[src/rtl/cpu_pin_bridge.sv]
// cpu_pin_bridge: serialises one parallel CPU bus request onto a narrow
// bidirectional pin bus, LSB slice first, then returns a single response.
//
// Ports:
//   clk, rst            clock (posedge) and asynchronous active-high reset
//   req_valid/req_ready CPU request handshake (ready only in IDLE)
//   req_write           1 = write, 0 = read
//   req_addr/req_wdata  request address and write data
//   resp_valid          one-cycle response pulse
//   resp_rdata/resp_err read data (0 for writes/timeouts) and timeout flag
//   pin_out/pin_oe      pin bus drive value and output enable
//   pin_in              pin bus sampled value
//   pin_strobe          high on every beat cycle (ADDR, CMD, WDATA, RDATA)
//   pin_phase           current state code
//   ext_ready           external device ready
module cpu_pin_bridge #(
  parameter int ADDR_W  = 32,
  parameter int DATA_W  = 32,
  parameter int PIN_W   = 8,
  parameter int TIMEOUT = 15
) (
  input  logic              clk,
  input  logic              rst,
  input  logic              req_valid,
  output logic              req_ready,
  input  logic              req_write,
  input  logic [ADDR_W-1:0] req_addr,
  input  logic [DATA_W-1:0] req_wdata,
  output logic              resp_valid,
  output logic [DATA_W-1:0] resp_rdata,
  output logic              resp_err,
  output logic [PIN_W-1:0]  pin_out,
  output logic [PIN_W-1:0]  pin_oe,
  input  logic [PIN_W-1:0]  pin_in,
  output logic              pin_strobe,
  output logic [2:0]        pin_phase,
  input  logic              ext_ready
);

  localparam int AB   = ADDR_W / PIN_W;
  localparam int DB   = DATA_W / PIN_W;
  localparam int MAXB = (AB > DB) ? AB : DB;
  localparam int BW   = (MAXB > 1) ? $clog2(MAXB) : 1;
  localparam int TW   = (TIMEOUT > 1) ? $clog2(TIMEOUT) : 1;
  localparam int unsigned PW = PIN_W;

  localparam logic [BW-1:0] A_LAST = BW'(AB - 1);
  localparam logic [BW-1:0] D_LAST = BW'(DB - 1);
  localparam logic [TW-1:0] T_LAST = TW'((TIMEOUT == 0) ? 0 : TIMEOUT - 1);

  typedef enum logic [2:0] {
    S_IDLE  = 3'd0,
    S_ADDR  = 3'd1,
    S_CMD   = 3'd2,
    S_WDATA = 3'd3,
    S_TURN  = 3'd4,
    S_WAIT  = 3'd5,
    S_RDATA = 3'd6,
    S_RESP  = 3'd7
  } state_t;

  state_t             state_q, state_d;
  logic [BW-1:0]      beat_q, beat_d;
  logic [TW-1:0]      tcnt_q, tcnt_d;
  logic [ADDR_W-1:0]  addr_q, addr_d;
  logic [DATA_W-1:0]  wdata_q, wdata_d;
  logic [DATA_W-1:0]  rdata_q, rdata_d;
  logic               write_q, write_d;
  logic               err_q, err_d;
  int unsigned        off_q, off_d;

  logic [PIN_W-1:0]   out_d, oe_d;
  logic               strobe_d, ready_d, rvalid_d, rerr_d;
  logic [DATA_W-1:0]  rrdata_d;

  assign off_q = 32'(beat_q) * PW;
  assign off_d = 32'(beat_d) * PW;

  always_comb begin
    state_d = state_q;
    beat_d  = beat_q;
    tcnt_d  = tcnt_q;
    addr_d  = addr_q;
    wdata_d = wdata_q;
    rdata_d = rdata_q;
    write_d = write_q;
    err_d   = err_q;
    case (state_q)
      S_IDLE: begin
        if (req_valid && req_ready) begin
          addr_d  = req_addr;
          wdata_d = req_wdata;
          write_d = req_write;
          rdata_d = '0;
          err_d   = 1'b0;
          beat_d  = '0;
          tcnt_d  = '0;
          state_d = S_ADDR;
        end
      end
      S_ADDR: begin
        if (beat_q == A_LAST) begin
          beat_d  = '0;
          state_d = S_CMD;
        end else begin
          beat_d = beat_q + 1'b1;
        end
      end
      S_CMD: begin
        beat_d  = '0;
        state_d = write_q ? S_WDATA : S_TURN;
      end
      S_WDATA: begin
        if (beat_q == D_LAST) begin
          beat_d  = '0;
          tcnt_d  = '0;
          state_d = S_WAIT;
        end else begin
          beat_d = beat_q + 1'b1;
        end
      end
      S_TURN: begin
        tcnt_d  = '0;
        state_d = S_WAIT;
      end
      S_WAIT: begin
        if (ext_ready) begin
          err_d   = 1'b0;
          beat_d  = '0;
          state_d = write_q ? S_RESP : S_RDATA;
        end else if (TIMEOUT != 0) begin
          // Counter holds completed idle WAIT cycles; the TIMEOUT-th one ends the wait.
          if (tcnt_q == T_LAST) begin
            err_d   = 1'b1;
            state_d = S_RESP;
          end else begin
            tcnt_d = tcnt_q + 1'b1;
          end
        end
      end
      S_RDATA: begin
        rdata_d[off_q +: PIN_W] = pin_in;
        if (beat_q == D_LAST) begin
          beat_d  = '0;
          state_d = S_RESP;
        end else begin
          beat_d = beat_q + 1'b1;
        end
      end
      S_RESP: begin
        state_d = S_IDLE;
      end
      default: state_d = S_IDLE;
    endcase
  end

  // Outputs are decoded from the next state so the registered copies line up
  // with the cycle the FSM actually spends in that state.
  always_comb begin
    out_d    = '0;
    oe_d     = '0;
    strobe_d = 1'b0;
    ready_d  = 1'b0;
    rvalid_d = 1'b0;
    rrdata_d = resp_rdata;
    rerr_d   = resp_err;
    case (state_d)
      S_IDLE:  ready_d = 1'b1;
      S_ADDR: begin
        out_d    = addr_d[off_d +: PIN_W];
        oe_d     = '1;
        strobe_d = 1'b1;
      end
      S_CMD: begin
        out_d    = PIN_W'(write_d);
        oe_d     = '1;
        strobe_d = 1'b1;
      end
      S_WDATA: begin
        out_d    = wdata_d[off_d +: PIN_W];
        oe_d     = '1;
        strobe_d = 1'b1;
      end
      S_RDATA: strobe_d = 1'b1;
      S_RESP: begin
        rvalid_d = 1'b1;
        rrdata_d = rdata_d;
        rerr_d   = err_d;
      end
      default: ;
    endcase
  end

  always_ff @(posedge clk or posedge rst) begin
    if (rst) begin
      state_q    <= S_IDLE;
      beat_q     <= '0;
      tcnt_q     <= '0;
      addr_q     <= '0;
      wdata_q    <= '0;
      rdata_q    <= '0;
      write_q    <= 1'b0;
      err_q      <= 1'b0;
      req_ready  <= 1'b0;
      resp_valid <= 1'b0;
      resp_rdata <= '0;
      resp_err   <= 1'b0;
      pin_out    <= '0;
      pin_oe     <= '0;
      pin_strobe <= 1'b0;
      pin_phase  <= 3'd0;
    end else begin
      state_q    <= state_d;
      beat_q     <= beat_d;
      tcnt_q     <= tcnt_d;
      addr_q     <= addr_d;
      wdata_q    <= wdata_d;
      rdata_q    <= rdata_d;
      write_q    <= write_d;
      err_q      <= err_d;
      req_ready  <= ready_d;
      resp_valid <= rvalid_d;
      resp_rdata <= rrdata_d;
      resp_err   <= rerr_d;
      pin_out    <= out_d;
      pin_oe     <= oe_d;
      pin_strobe <= strobe_d;
      pin_phase  <= state_d;
    end
  end

endmodule

[config.mk]
export PLATFORM = asap7
export DESIGN_NAME = cpu_pin_bridge
export DESIGN_NICKNAME = d
export VERILOG_FILES = /design/src/rtl/cpu_pin_bridge.sv
export SDC_FILE = /design/constraint.sdc
export NUM_CORES = 1
export LEC_CHECK = 0
export BUFFER_PORTS_ARGS = -buffer_cell BUFx2_ASAP7_75t_R
export CORE_MARGIN = 0.5
export CORE_UTILIZATION = 60
export CORNER = TC
export CTS_CLUSTER_DIAMETER = 10
export DETAILED_ROUTE_END_ITERATION = 8
export PLACE_DENSITY = 0.95
export SETUP_SLACK_MARGIN = 40.0
export SLEW_MARGIN = 20
export SYNTH_ARGS = -nofsm -noshare
export SYNTH_HDL_FRONTEND = slang
export SYNTH_SLANG_ARGS = --single-unit
[constraint.sdc]
# times in ps, capacitances in fF
create_clock -name clk -period 647 [get_ports clk]
set_clock_uncertainty 20 [all_clocks]
set_input_delay 32.35 -clock clk [delete_from_list [all_inputs] [get_ports clk]]
set_output_delay 32.35 -clock clk [all_outputs]
set_load 5 [all_outputs]
======== Word-level counts from Yosys, hierarchy flattened ========
Cells that the tools add are included.
word-level totals
  input bits .............................. 77
  output and inout port bits .............. 55
  register bits ........................... 159
cells by class
  eq/ne operators ......................... 18
  reduce and logical (&&, ||, !) cells .... 8
  shift operators ......................... 4
  $add $sub $neg .......................... 3
  muxes and demuxes ....................... 36
operators with widths
  cell                     count
  $mux 32                  5
  $pmux 32 s2              1
  $shiftx 32x6->8          2
  $neg 5->34               1
  $shift 8x34->32 const A  1
  $shiftx 8x34->32         1
  $bwmux 32                1
  $pmux 3 s8               1
  $pmux 8 s3               1
  $mux 3                   7
  $eq 3x3->1 const B       6
  $mux 4                   4
  $pmux 4 s4               1
  $eq 3x2->1 const B       4
  $mux 1                   9
  $mux 8                   1
  $ne 2x2->1 const B       4
  $pmux 2 s4               1
  $eq 3x1->1 const B       2
  $logic_not 3->1          2
  $mux 2                   3
  $reduce_or 3->1          2
  $reduce_and 5->1         1
  $add 4x1->4 const B      1
  other kinds (7)          7

======== Longest topological paths before layout ========
Gate-level depths: netlist of run 1.
  depth after elaboration ................. 7
  depth in mapped cells ................... 9
  gate-level depth less buffers ........... 7

======== Worst setup path after synthesis of run 1 ========
No wires, ideal clock.
  path type ............................... flip-flop to flip-flop
  start ................................... register state_q[1]
  end ..................................... register resp_err
  clock period less this slack ............ 352.8 ps
  buffers on the path ..................... 2
  setup time .............................. 19.0 ps
  cell stages (with the launch flop) ...... 8
  slack ................................... 294.2 ps
  data arrival time ....................... 313.8 ps
  cells stage by stage .................... DFFASRHQNx1 > BUFx2 > AND3x1 > AOI211x1 > AO211x2 > BUFx3 > INVx2 > OA21x2
between the ends
  longest elaborated chain between the ends .. 4
  elaborated cells between the ends (all ways) .. 17
ends and longest elaborated chain
  item                      line  source
  start: declaration        62    state_t state_q, state_d;
  start signal: assignment  213   state_q <= state_d;
  $mux 3                    133   if (tcnt_q == T_LAST) begin
  $mux 3                    127   if (ext_ready) begin
  $pmux 3 s8                88    case (state_q)
  $eq 3x3->1                167   case (state_d)
  end signal: assignment    224   resp_err <= rerr_d;
  end: declaration          31    output logic resp_err,
Parallel ways exist; a longest one is shown, timed or not.
A chain may end at the register's enable or synchronous reset.

======== Final worst setup path of run 1 ========
  start ................................... register state_q[0]
  end ..................................... register pin_out[3]
between the ends
  longest elaborated chain between the ends .. 5
  elaborated cells between the ends (all ways) .. 25
ends and longest elaborated chain
  item                                                               line  source
  $eq 3x3->1, or another cell as far along                           88
  $reduce_or 3->1 (no source line) / $mux 3 (equally long branches)  n/a
  $pmux 2 s4 / $pmux 3 s8 (equally long branches)                    88
  $shiftx 32x6->8, or another cell as far along                      180   out_d = wdata_d[off_d +: PIN_W];
  $pmux 8 s3 (*)                                                     167
  named net out_d[3]                                                 72    logic [PIN_W-1:0] out_d, oe_d;
  end signal: assignment                                             225   pin_out <= out_d;
  end: declaration                                                   32    output logic [PIN_W-1:0] pin_out,
The timed path passes the listed nets; every way through them passes the cells marked *.

==> results.py, run 1 <==
metrics = {
    "drt": {
        "via_per_inst": 7.72,
        "wl_m3_mm": 1.79,
        "ant_nets": 0,
        "drt-initial-drc-count": 401,
        "num_vias": 10500,
        "routed_wl_mm": 3.42,
        "drc_errors": 0,
        "routedWlPerCell_um": 2.52,
        "route.m4.wl_um": 603,
        "drt_pass1_iterations": 4,
        "wl_m2_um": 831,
    },
    "logic_synthesis": {
        "synth_common_cells": "DFFASRHQNx1, INVx1, AO21x1",
        "synth_top_area_share": 0.523,
        "synth.avg_cell_area_um2": 0.143,
        "ys_top_cells_by_area": "DFFASRHQNx1, AO21x1, INVx1",
        "synth_top_area_cell": "DFFASRHQNx1",
        "syn_area_um2": 110,
        "synthArstFlopShare": 1.00,
        "post_synth_num_cell_types": 35,
        "synthCells": 768,
        "ys_ff_latch": 152,
        "yosysWarnings": 1,
        "yosysMostFrequentCell": "DFFASRHQNx1",
        "synth_seq_area_share": 0.523,
        "synth_ff_type": "DFFASRHQNx1",
    },
    "floorplanning": {
        "rows": 50,
        "initial_core_util": 0.604,
        "io_pins": 132,
        "die_w_um": 14.5,
        "die-area_um2": 212,
        "chipHeight_um": 14.5,
        "core_um2": 182,
    },
    "final_layout": {
        "register_area_um2": 57.6,
        "multi_input_area_um2": 40.5,
        "antenna_cells": 0,
        "layout-drive-gt1-share": 0.409,
        "area_delta_synth_final_pct": 34.9,
        "finalNetCount": 1322,
        "fillers": 557,
    },
    "timing": {
        "holdWs_ps": -5.49,
        "finalCritPeriodShare": 0.771,
        "fin_crit_ps": 499,
        "slew_viol_final": 0,
        "setup_tns_ps": 0,
        "fmax_mhz": 2000,
        "finalSetupViolations": 0,
        "slew_headroom": 0.186,
        "hold_viol": 1,
        "worst_pin_slew_ps": 260,
        "rsz0062_at_grt": "false",
    },
    "job": {
        "cap_viol_max_count": 0,
    },
    "pwr": {
        "p_sw_frac": 0.426,
        "intPower_w": 0.000863,
        "ir_drop_uv": 3340,
        "p_seq_frac": 0.321,
        "power_w": 0.00150,
        "p_leak_nw": 105,
        "power_frac_clock": 0.173,
        "pwr-share-comb": 0.506,
        "power.density_mw_per_mm2": 10100,
        "power.net_switching_w": 0.000642,
    },
    "place": {
        "dp_hpwl_mm": 1.56,
        "portBuffers": 131,
        "gp_congestion": 0.556,
    },
    "grt": {
        "grt_usage": 0.183,
        "globalRoutem3Util": 0.401,
        "grt_pass1_vias": 9066,
        "overflow": 0,
        "grtUsagem2": 0.380,
        "grt_pass1_wl_mm": 4.78,
        "use_m4": 0.0536,
        "top_usage_layer": "M3",
        "grt_max_degree": 79,
    },
    "clocking": {
        "clock_latency_ps": 89,
        "cts_tree": "done",
        "cts_resized": 0,
        "clock-root-buffer": "BUFx4",
        "htreeDepth": 4,
        "clk_pin_slew_ps": 18,
        "clock_path_buffers": 2,
        "cts_buffers": 17,
        "clkSinkCount": 152,
    },
    "critical_path": {
        "cp_slowest_cell": "AOI211x1",
        "end_kind": "flip-flop",
        "crit_fanout": 22,
        "worstPathCellList": "INVx1 -> AO21x1 -> AOI211x1 -> BUFx3 -> OA21x2 -> AO21x1 -> AO221x1",
        "crit_arrival_ps": 561,
        "rr_startpoint": "state_q[0]",
        "crit_start": "state_q[0]",
        "cp.required_ps": 708,
        "cp-start-kind": "flip-flop",
        "max_stage_delay_ps": 124,
        "critPathMostFrequentCell": "AO21x1",
        "worstSetupPathType": "flip-flop to flip-flop",
    },
    "outcome": {
        "status": "complete, but fails checks",
        "violations": "negative hold slack",
    },
    "worst_hold_path": {
        "hp-class": "primary input to async pin",
    },
}
## cell type report
class / instances / area share
tap: 100 / 0.0196
clock inverter: 15 / 0.0192
tie: 152 / 0.0448
timing repair buffer: 376 / 0.189
clock buffer: 17 / 0.0227
sequential: 152 / 0.388
multi-input combinational: 400 / 0.273
inverter: 146 / 0.0439
## layout by cell type, fill, tap and decap left out, types with 3 or more instances in the layout
cell / instances
BUFx2: 368
DFFASRHQNx1: 152
TIEHIx1: 152
INVx1: 141
AO21x1: 96
AND4x1: 55
OA21x2: 54
NAND2x1: 31
AO22x1: 24
NOR2x1: 23
OR3x1: 23
BUFx10: 16
AND3x1: 12
AND2x2: 11
AO32x1: 10
OR2x2: 9
AO21x2: 9
AO221x1: 8
AO33x2: 8
INVx4: 5
OAI21x1: 5
BUFx3: 5
OA211x2: 4
INVx2: 3
OR5x1: 3
OR4x1: 3
AOI211x1: 3
AO211x2: 3
CKINVDCx5p33: 3
INVx5: 3
## power by group through the flow
stage | Combinational, W | Sequential (W) | Clock (W)
5_1_grt | 0.000774 | 0.000486 | 0.000265
4_1_cts | 0.000709 | 0.000475 | 0.000251
6_report | 0.000762 | 0.000483 | 0.000260
3_3_place_gp | 0.000651 | 0.000478 | 0
3_5_place_dp | 0.000658 | 0.000481 | 0
2_1_floorplan | 0.000589 | 0.000463 | 0
## sequential cells by signal, indices dropped and copies added (netlist names), 2 cells and up
| name | count |
|---|---|
| wdata_q | 32 |
| tcnt_q | 4 |
| beat_q | 2 |
| resp_rdata | 32 |
| pin_out | 8 |
| rdata_q | 32 |
| addr_q | 32 |
| state_q | 3 |
## critical path: cells and delay by family, from the launching register on
kind | cells | cell delay (ps)
AOI/OAI and AO/OA | 5 | 253
buffers and inverters | 2 | 122
DFF | 1 | 90
## worst paths after layout
path / end / slack [ps] / cells past startpoint
max reg2reg: pin_out[3] / 148 / 7
min: wdata_q[31] / -5 / 5
max: pin_out[3] / 148 / 7
max in group asynchronous: err_q / 471 / 6
min reg2reg: rdata_q[27] / 48 / 2
min in group clk: state_q[1] / 0.6 / 5
## what timing repair did
action | 4_1_cts | 5_1_grt
endpoints found under the hold margin | 212 | 12
setup buffers | 0 | 0
hold buffers | 225 | 12
## logic make-up (layout without fill, tap and decap cells)
family / count (synthesis) / in the layout / share of synthesized area
flops: 152 / 152 / 0.523
simple gates: 171 / 171 / 0.145
xor+xnor: 2 / 2 / 0.00291
buf+inv: 215 / 554 / 0.108
other cells: 1 / 152 / 0.000397
compound gates: 227 / 227 / 0.221
## metal layers
metal  up-vias  part of all wire
M1        3388                 -
M2        5202              0.24
M3        1620              0.52
M4         266              0.18
M5           9             0.056
M6           0           0.00088
M7           -                 0
## per-stage QoR
stage	cells	cell area (µm²)	setup WS, ps	utilization
after global placement	1087	124	178	0.682
after global routing	1358	149	146	0.815
after detailed placement	1087	124	171	0.682
after floorplan	919	117	182	-
after CTS	1344	147	161	0.807
final	1358	149	148	0.815
Note: power is estimated with default switching activity, not from simulation.
==> run 2: changes to the inputs <==
--- a/config.mk
+++ b/config.mk
@@ -7,11 +7,11 @@
 export LEC_CHECK = 0
 export BUFFER_PORTS_ARGS = -buffer_cell BUFx2_ASAP7_75t_R
 export CORE_MARGIN = 0.5
-export CORE_UTILIZATION = 60
+export CORE_UTILIZATION = 58
 export CORNER = TC
 export CTS_CLUSTER_DIAMETER = 10
 export DETAILED_ROUTE_END_ITERATION = 8
-export PLACE_DENSITY = 0.95
+export PLACE_DENSITY = 0.92
 export SETUP_SLACK_MARGIN = 40.0
 export SLEW_MARGIN = 20
 export SYNTH_ARGS = -nofsm -noshare
==> constraint.sdc (replaced) <==
# times in ps, capacitances in fF
create_clock -name clk -period 475 [get_ports clk]
set_clock_uncertainty 20 [all_clocks]
set_input_delay 23.75 -clock clk [delete_from_list [all_inputs] [get_ports clk]]
set_output_delay 23.75 -clock clk [all_outputs]
set_load 5 [all_outputs]
==> run 2 against run 1 <==
The run now ends clean. Non-clock buffer count grew 33. Maximum frequency grew 17%. First-iteration DRC count fell by 25%. Clock-buffer cell count is 1 higher. Combinational power rose by 40%. Sequential power is 34% higher.
==> results.py, run 2 (synthesized netlist as in run 1, its figures left out) <==
metrics = {
    "critical_path": {
        "crit_arrival_ps": 487,
        "cp-start-kind": "flip-flop",
        "crit_fanout": 50,
        "end_kind": "flip-flop",
        "worstSetupPathType": "flip-flop to flip-flop",
        "cp.required_ps": 534,
    },
    "drt": {
        "ant_nets": 0,
        "drc_errors": 0,
        "via_per_inst": 7.42,
        "num_vias": 10300,
        "routedWlPerCell_um": 2.44,
        "routed_wl_mm": 3.39,
        "drt-initial-drc-count": 299,
        "drt_pass1_iterations": 4,
    },
    "grt": {
        "grt_pass1_wl_mm": 4.75,
        "grt_usage": 0.180,
        "grt_pass1_vias": 8871,
        "grt_max_degree": 81,
        "overflow": 0,
    },
    "timing": {
        "fin_crit_ps": 428,
        "slew_viol_final": 0,
        "worst_pin_slew_ps": 134,
        "rsz0062_at_grt": "false",
        "hold_viol": 0,
        "finalSetupViolations": 0,
        "fmax_mhz": 2330,
        "finalCritPeriodShare": 0.902,
        "finalWorstSetupSlack_ps": 46.7,
        "setup_tns_ps": 0,
        "slew_headroom": 0.580,
    },
    "place": {
        "dp_slack_ps": 66.0,
        "portBuffers": 131,
        "gp_congestion": 0.564,
        "dp_hpwl_mm": 1.56,
    },
    "final_layout": {
        "layout-drive-gt1-share": 0.424,
        "mostFrequentLayoutCell": "BUFx2",
        "area_delta_synth_final_pct": 37.7,
        "fillers": 573,
        "final_cell_mix": "BUFx2, DFFASRHQNx1, TIEHIx1, INVx1, AO21x1",
        "antenna_cells": 0,
        "finalNetCount": 1355,
    },
    "pwr": {
        "p_sw_frac": 0.423,
        "power.density_mw_per_mm2": 13700,
        "power_frac_clock": 0.178,
        "p_leak_nw": 108,
        "ir_drop_uv": 4310,
        "power_w": 0.00208,
        "p_seq_frac": 0.311,
        "pwr-share-comb": 0.512,
        "power.net_switching_w": 0.000882,
        "intPower_w": 0.00120,
    },
    "clocking": {
        "clkSinkCount": 152,
        "clock-root-buffer": "BUFx4",
        "htreeDepth": 4,
        "clk_pin_slew_ps": 19,
        "cts_buffers": 17,
        "clock_path_buffers": 2,
        "cts_tree": "done",
        "clock_latency_ps": 87,
    },
    "floorplanning": {
        "rows": 50,
        "io_pins": 132,
        "die-area_um2": 218,
        "initial_core_util": 0.595,
        "die_w_um": 14.8,
        "chipHeight_um": 14.8,
        "core_um2": 185,
    },
    "outcome": {
        "status": "finished, final reports clean",
    },
    "job": {
        "cap_viol_max_count": 0,
    },
    "worst_hold_path": {
        "hp-class": "primary input to flip-flop",
    },
}
## run 2: cell count changes in the layout (fill, tap and decap cells not counted), moves of 2 or more
| cell | previous run | this run |
|---|---|---|
| INVx4 | 5 | 3 |
| CKINVDCx6p67 | 2 | 4 |
| INVx5 | 3 | 1 |
| INVx8 | 0 | 2 |
| BUFx16f | 2 | 0 |
| BUFx3 | 5 | 12 |
| BUFx6f | 1 | 3 |
| BUFx10 | 16 | 18 |
| BUFx2 | 368 | 392 |
## run 2: timing repair
action,in CTS,in global routing
hold buffers,228,34
endpoints found under the hold margin,210,22
setup buffers,0,1
setup endpoints to repair,0,7
## run 2: path summary, 6_finish.rpt
check                      slack [ps]  depth (start not counted)   startpoint     endpoint
min in group asynchronous           3                          6          rst  rdata_q[12]
max in group asynchronous         381                          6          rst   addr_q[17]
max                                47                          8   state_q[1]   pin_out[3]
min reg2reg                        48                          2  rdata_q[25]  rdata_q[25]
max reg2reg                        47                          8   state_q[1]   pin_out[3]
min                                 2                          5    pin_in[2]  rdata_q[10]
## run 2: worst max-delay path: stages (launching register included)
cell and delay (ps):
DFFASRHQNx1 98, AND3x1 37, BUFx3 56, AND4x1 41, BUFx2 21, AO21x2 27
OR3x1 28, AO33x2 45, AO221x1 33
## run 2: power by group through the flow
stage | clock [W] | combinational (W) | sequential [W]
2_1_floorplan | 0 | 0.000802 | 0.000629
4_1_cts | 0.000361 | 0.000997 | 0.000638
3_5_place_dp | 0 | 0.000914 | 0.000645
3_3_place_gp | 0 | 0.000903 | 0.000643
6_report | 0.000371 | 0.00107 | 0.000647
5_1_grt | 0.000378 | 0.00109 | 0.000652
## run 2: area by class of cell
class	instances	area, µm²	share of cell area
Clock buffer	18	3.57	0.0235
Sequential cell	152	57.6	0.380
Tie cell	152	6.65	0.0438
Multi-Input combinational cell	400	40.5	0.267
Timing Repair Buffer	409	30.4	0.201
Clock inverter	14	3.43	0.0226
Inverter	146	6.52	0.0430
Tap cell	100	2.92	0.0192
## run 2: metal layers
layer | track usage | routed length, µm | up-vias
M7 | 0 | 0 | -
M6 | 0 | 0 | 0
M5 | 0.0601 | 192 | 0
M4 | 0.0464 | 568 | 219
M3 | 0.393 | 1790 | 1449
M2 | 0.380 | 836 | 5197
M1 | - | - | 3454
## run 2: per-stage QoR
| stage | instance area [µm²] | utilization | hold WS, ps | cells |
|---|---|---|---|---|
| after floorplan | 117 | - | 13.7 | 919 |
| after global placement | 125 | 0.677 | 31.4 | 1096 |
| after detailed placement | 125 | 0.677 | 32.0 | 1096 |
| after CTS | 149 | 0.805 | -40.8 | 1356 |
| after global routing | 152 | 0.819 | -0.220 | 1391 |
| final | 152 | 0.819 | 1.57 | 1391 |
